`src/rtl/apb_completer_regbank.sv`:
```
// APB4 completer: NUM_REGS byte-strobed registers with pslverr for misaligned, unmapped or privileged accesses.
// Latency WAIT_STATES pready-low access cycles then one pready-high cycle; the requester is held off via pready.
module apb_completer_regbank #(
   parameter int                  ADDR_WIDTH      = 12,
   parameter int                  DATA_WIDTH      = 32,
   parameter int                  NUM_REGS        = 16,
   parameter int                  WAIT_STATES     = 0,
   parameter logic [NUM_REGS-1:0] PRIV_MASK       = '0,
   parameter int                  ERR_ON_UNMAPPED = 1
) (
   input  logic                           pclk,
   input  logic                           preset_n,
   input  logic [ADDR_WIDTH-1:0]          paddr,
   input  logic [2:0]                     pprot,
   input  logic                           psel,
   input  logic                           penable,
   input  logic                           pwrite,
   input  logic [DATA_WIDTH-1:0]          pwdata,
   input  logic [DATA_WIDTH/8-1:0]        pstrb,
   output logic                           pready,
   output logic [DATA_WIDTH-1:0]          prdata,
   output logic                           pslverr,
   output logic [NUM_REGS*DATA_WIDTH-1:0] reg_q
);
   localparam int STRB_WIDTH = DATA_WIDTH / 8;
   localparam int LSB        = $clog2(STRB_WIDTH);
   localparam logic [ADDR_WIDTH-1:0] ALIGN_MASK = ADDR_WIDTH'((1 << LSB) - 1);

   typedef enum logic {S_IDLE, S_ACCESS} state_t;

   typedef struct packed {
      logic                  write;
      logic                  err;
      logic                  mapped;
      logic [ADDR_WIDTH-1:0] idx;
      logic [DATA_WIDTH-1:0] wdata;
      logic [STRB_WIDTH-1:0] strb;
   } req_t;

   state_t                state_q, state_d;
   logic [3:0]            cnt_q, cnt_d;
   req_t                  req_q, req_d;
   logic                  pready_q, pready_d;
   logic [DATA_WIDTH-1:0] prdata_q, prdata_d;
   logic                  pslverr_q, pslverr_d;
   logic [DATA_WIDTH-1:0] regfile_q [NUM_REGS];
   logic [DATA_WIDTH-1:0] regfile_d [NUM_REGS];

   logic [ADDR_WIDTH-1:0] dec_idx;
   logic                  dec_mapped, dec_priv, dec_err;
   logic [ADDR_WIDTH-1:0] rd_idx;
   logic [DATA_WIDTH-1:0] rd_dat;
   logic                  prot_unused;

   assign prot_unused = ^pprot[2:1];

   always_comb begin
      dec_idx    = paddr >> LSB;
      dec_mapped = 1'b0;
      dec_priv   = 1'b0;
      for (int i = 0; i < NUM_REGS; i++) begin
         if (dec_idx == ADDR_WIDTH'(i)) begin
            dec_mapped = 1'b1;
            dec_priv   = PRIV_MASK[i];
         end
      end
      dec_err = ((paddr & ALIGN_MASK) != '0) | (dec_priv & ~pprot[0]) |
                (~dec_mapped & (ERR_ON_UNMAPPED != 0));
   end

   // Zero-wait responses are built at the setup edge, so read from the live decode in IDLE.
   always_comb begin
      rd_idx = (state_q == S_IDLE) ? dec_idx : req_q.idx;
      rd_dat = '0;
      for (int i = 0; i < NUM_REGS; i++) begin
         if (rd_idx == ADDR_WIDTH'(i)) rd_dat = regfile_q[i];
      end
   end

   always_comb begin
      state_d   = state_q;
      cnt_d     = cnt_q;
      req_d     = req_q;
      pready_d  = pready_q;
      prdata_d  = prdata_q;
      pslverr_d = pslverr_q;
      regfile_d = regfile_q;
      case (state_q)
         S_IDLE: begin
            if (psel && !penable) begin
               state_d = S_ACCESS;
               cnt_d   = 4'(WAIT_STATES);
               req_d   = '{write: pwrite, err: dec_err, mapped: dec_mapped,
                           idx: dec_idx, wdata: pwdata, strb: pstrb};
               if (WAIT_STATES == 0) begin
                  pready_d  = 1'b1;
                  pslverr_d = dec_err;
                  prdata_d  = (!pwrite && !dec_err && dec_mapped) ? rd_dat : '0;
               end
            end
         end
         S_ACCESS: begin
            if (!psel) begin
               state_d   = S_IDLE;
               pready_d  = 1'b0;
               prdata_d  = '0;
               pslverr_d = 1'b0;
            end else if (penable) begin
               if (pready_q) begin
                  if (req_q.write && !req_q.err && req_q.mapped) begin
                     for (int i = 0; i < NUM_REGS; i++) begin
                        if (req_q.idx == ADDR_WIDTH'(i)) begin
                           for (int b = 0; b < STRB_WIDTH; b++) begin
                              if (req_q.strb[b]) regfile_d[i][8*b +: 8] = req_q.wdata[8*b +: 8];
                           end
                        end
                     end
                  end
                  state_d   = S_IDLE;
                  pready_d  = 1'b0;
                  prdata_d  = '0;
                  pslverr_d = 1'b0;
               end else begin
                  cnt_d = cnt_q - 4'd1;
                  if (cnt_q == 4'd1) begin
                     pready_d  = 1'b1;
                     pslverr_d = req_q.err;
                     prdata_d  = (!req_q.write && !req_q.err && req_q.mapped) ? rd_dat : '0;
                  end
               end
            end
         end
         default: state_d = S_IDLE;
      endcase
   end

   always_ff @(posedge pclk or negedge preset_n) begin
      if (!preset_n) begin
         state_q   <= S_IDLE;
         cnt_q     <= '0;
         req_q     <= '0;
         pready_q  <= 1'b0;
         prdata_q  <= '0;
         pslverr_q <= 1'b0;
         for (int i = 0; i < NUM_REGS; i++) regfile_q[i] <= '0;
      end else begin
         state_q   <= state_d;
         cnt_q     <= cnt_d;
         req_q     <= req_d;
         pready_q  <= pready_d;
         prdata_q  <= prdata_d;
         pslverr_q <= pslverr_d;
         regfile_q <= regfile_d;
      end
   end

   assign pready  = pready_q;
   assign prdata  = prdata_q;
   assign pslverr = pslverr_q;

   for (genvar g = 0; g < NUM_REGS; g++) begin : g_regq
      assign reg_q[g*DATA_WIDTH +: DATA_WIDTH] = regfile_q[g];
   end

endmodule

```
`config.mk`:
```
export PLATFORM = ihp-sg13g2
export DESIGN_NAME = apb_completer_regbank
export DESIGN_NICKNAME = d
export VERILOG_FILES = /design/src/rtl/apb_completer_regbank.sv
export SDC_FILE = /design/constraint.sdc
export NUM_CORES = 1
export LEC_CHECK = 0
export BUFFER_PORTS_ARGS = -buffer_cell sg13g2_buf_2
export CORE_MARGIN = 22
export CORE_UTILIZATION = 54
export CTS_CLUSTER_DIAMETER = 40
export DETAILED_ROUTE_END_ITERATION = 7
export PLACE_DENSITY = 0.81
export REMOVE_ABC_BUFFERS = 1
export SLEW_MARGIN = 20
export SYNTH_ARGS = -nofsm -noshare
export SYNTH_HDL_FRONTEND = slang
export SYNTH_SLANG_ARGS = --single-unit
```
`constraint.sdc`:
```
create_clock -name pclk -period 1.7 [get_ports pclk]
set_input_delay 0.255 -clock pclk [delete_from_list [all_inputs] [get_ports pclk]]
set_output_delay 0.255 -clock pclk [all_outputs]
set_load 0.005 [all_outputs]
```
==> results.tsv <==
stage	metric	value	unit
clocking	Clock transition at path regs	20	ps
layout	Antenna diodes	0	
drt	total vias in the final route	23860	
grt	initial antenna violation count	0	
layout	fin nets	3231	
outcome	status	finished, violations left	
timing	fin crit period	1826	ps
grt	largest net degree at the start of global routing	17	
timing	Final Slew Violations	0	
flow_run	maxcap violations	0	
drt	1st-iter DRT viols	2229	
drt	Total Wirelength	164100	um
setup_path	crit path max fanout	6	
layout	fraction of layout cells with a size suffix above 1	34.05	%
synth	cell area after synthesis	0.04973	mm2
synth	Yosys reg bits	600	
floorplanning	I/O pins	602	
pwr	worst vdd ir	0.01211	V
pwr	Power Density	589.6	mW/mm2
clocking	Root Driver	buf_16	
clocking	CTS Sinks	600	
floorplanning	Well Taps	0	
drt	Metal2 wire length	75180	um
drt	post-route ant nets	0	
floorplanning	CORE AREA	0.09174	mm2
drt	Metal3 Wirelength	72300	um
clocking	Clock Latency Late Sink	350	ps
hold_path	worst hold-check path type	input port to flip-flop	
grt	vias in the first global route	23310	
synth	library cells used by synthesis	34	
drt	vias per cell	7.333	
clocking	CTS tree	done	
synth	Ys Warns	1	
clocking	H-tree levels	4	
drt	drt drc	0	
timing	fmax	547.7	MHz
timing	Final Hold Fails	0	
timing	RSZ-0062 raised after global routing	yes	
timing	Worst-Margin Slew	307.0	ps
placed_design	Final GP Congestion	0.6336	
timing	pins over their fanout limit	1	
setup_path	CP Launch Type	flip-flop	
pwr	Static Leak	2292	nW
synth	sequential area share after synthesis	59.11	%
floorplanning	Die Footprint	0.1207	mm2
timing	period utilisation layout	107.4	%
clocking	CTS Hold Buffers Added	0	
timing	final setup margin	-125.7	ps
grt	first-pass GRT wire length	222600	um
placed_design	Detailed Place HPWL	120300	um
synth	Syn Inst Count	2174	
placed_design	PortBufs	598	
clocking	clk buf depth	3	
floorplanning	# rows	80	
setup_path	critical path arrival	2030	ps
timing	Layout Skew	8.708	ps
layout	Area Overhead vs Synth	33.62	%
setup_path	CP endpoint kind	flip-flop	
floorplanning	Die H	347.5	um
drt	Metal4 routed WL	15900	um
grt	Tot GR Track Use	16.94	%
setup_path	Data required, critical path	1900	ps
drt	WL/cell	50.43	um
timing	setup_tns	-983.8	ps
setup_path	CP Class	flip-flop to flip-flop	
timing	final setup fails	21	
pwr	Final Power	39.18	mW
timing	Slew Limit Headroom	87.76	%
drt	1st-pass router iterations	5	
outcome	failing checks	fanout limit, setup timing	
clocking	CTS Buf Count	120	
floorplanning	starting density of the core	54.21	%
floorplanning	Die W	347.5	um
grt	total grt overflow	0	
synth	Mapped Avg Cell Area	22.88	um2
[per-layer routing]
layer	vias up	global-route usage (%)	share of wire (%)
Metal1	10440	-	-
Metal2	11700	39.09	46
Metal3	1638	26.82	44
Metal4	76	3.158	9.7
Metal5	-	0.2108	0.42
[placed cells by master, fill, tap and decap left out, drive strengths merged]
cell    count
buf      1299
dfrbpq    600
mux2      567
a22oi     237
nand2     128
nor2       80
inv        65
o21ai      57
nand3      28
a221oi     26
a21oi      23
and2       20
and4       19
nand4      17
nand2b     17
nor4       17
a21o       16
nor3       15
nor2b      10
and3        4
or2         4
nand3b      3
xnor2       1
xor2        1
[final cells by class]
cell class / count / area [um2]
Multi-Input combinational cell: 1290 / 17610
Clock inverter: 44 / 323.0
Inverter: 21 / 114.3
Timing Repair Buffer: 1142 / 12340
Fill cell: 3423 / 25290
Clock buffer: 157 / 6664
Sequential cell: 600 / 29400
[through the flow]
stage / cell area, um2 / util [%] / hold slack [ps] / std cells / setup slack (ps)
3_3_place_gp: 58070 / 63.30 / 276.0 / 2987 / -221.7
4_1_cts: 65330 / 71.21 / 40.51 / 3207 / 0.6259
5_1_grt: 66450 / 72.44 / 23.96 / 3254 / -203.8
6_report: 66450 / 72.44 / 95.79 / 3254 / -125.7
2_1_floorplan: 46860 / - / 270.2 / 1911 / -1051
3_5_place_dp: 58070 / 63.30 / 284.8 / 2987 / -259.4
[critical path, stage by stage (launching register included)]
cell	delay (ps)
dfrbpq_1	180
nor4_2	130
buf_2	130
buf_1	80
nand3_1	130
buf_1	140
a221oi_1	220
buf_2	150
buf_2	100
buf_8	90
a22oi_1	70
nand2_2	60
nor4_2	40
o21ai_1	150
[timing repair]
| action | in CTS | in global routing |
|---|---|---|
| endpoints found under the hold margin | 0 | 0 |
| pin swaps | 16 | 82 |
| endpoints found under the setup margin | 286 | 427 |
| setup buffers | 19 | 51 |
| gates resized for setup | 11 | 116 |
[Yosys cell counts]
cell	number	area [um2]
and3_1	4	50.80
nor4_1	15	163.3
buf_8	32	754.8
nor2b_2	2	25.40
dfrbpq_1	600	29390
inv_1	21	114.3
buf_4	38	551.6
o21ai_1	57	517.1
nand2_2	1	10.89
or2_1	4	36.29
xor2_1	1	14.52
mux2_2	1	19.96
buf_2	94	852.8
a22oi_1	237	2571
nor2b_1	8	72.58
nor2_1	79	573.4
a21oi_1	23	208.7
and2_1	19	172.4
nor2_2	1	10.89
a21o_1	16	203.2
nand2b_1	17	154.2
nor3_2	1	16.33
and4_1	19	275.8
nand3b_1	3	38.10
mux2_1	566	10270
nand3_1	28	254.0
nor4_2	2	43.55
nand2_1	127	921.7
and2_2	1	10.89
nand4_1	17	185.1
xnor2_1	1	14.52
buf_1	99	718.5
nor3_1	14	127.0
a221oi_1	26	377.4
[kinds of logic after synthesis]
| logic type | count (synthesis) | share of synthesized area (%) |
|---|---|---|
| AO/OA/AOI/OAI | 359 | 7.798 |
| XOR/XNOR | 2 | 0.05838 |
| buffers and inverters | 284 | 6.017 |
| multiplexers | 567 | 20.69 |
| AND/OR/NAND/NOR | 362 | 6.320 |
| flip-flops | 600 | 59.11 |
[registers in the layout, indices dropped and copies added (netlist names)]
| name | cells |
|---|---|
| cnt_q | 4 |
| state_q | 1 |
| reg_q | 512 |
| req_q | 49 |
| pready | 1 |
| prdata | 32 |
| pslverr | 1 |
[where the power goes]
part	total, mW	switching (mW)	internal, mW
registers	19.6	0.191	19.4
clock network	17.9	5.28	12.6
logic	1.67	1.09	0.578
[final timing paths]
kind / start / end / slack [ps] / cells past startpoint
min in group asynchronous: preset_n / reg_q[302] / 370 / 2
max reg2reg: req_q[43] / prdata[25] / -130 / 13
max: req_q[43] / prdata[25] / -130 / 13
max in group asynchronous: preset_n / reg_q[23] / 710 / 4
min reg2reg: prdata[19] / prdata[19] / 300 / 2
min: pwdata[28] / req_q[32] / 100 / 2
Note: power is estimated with default switching activity, not from simulation.
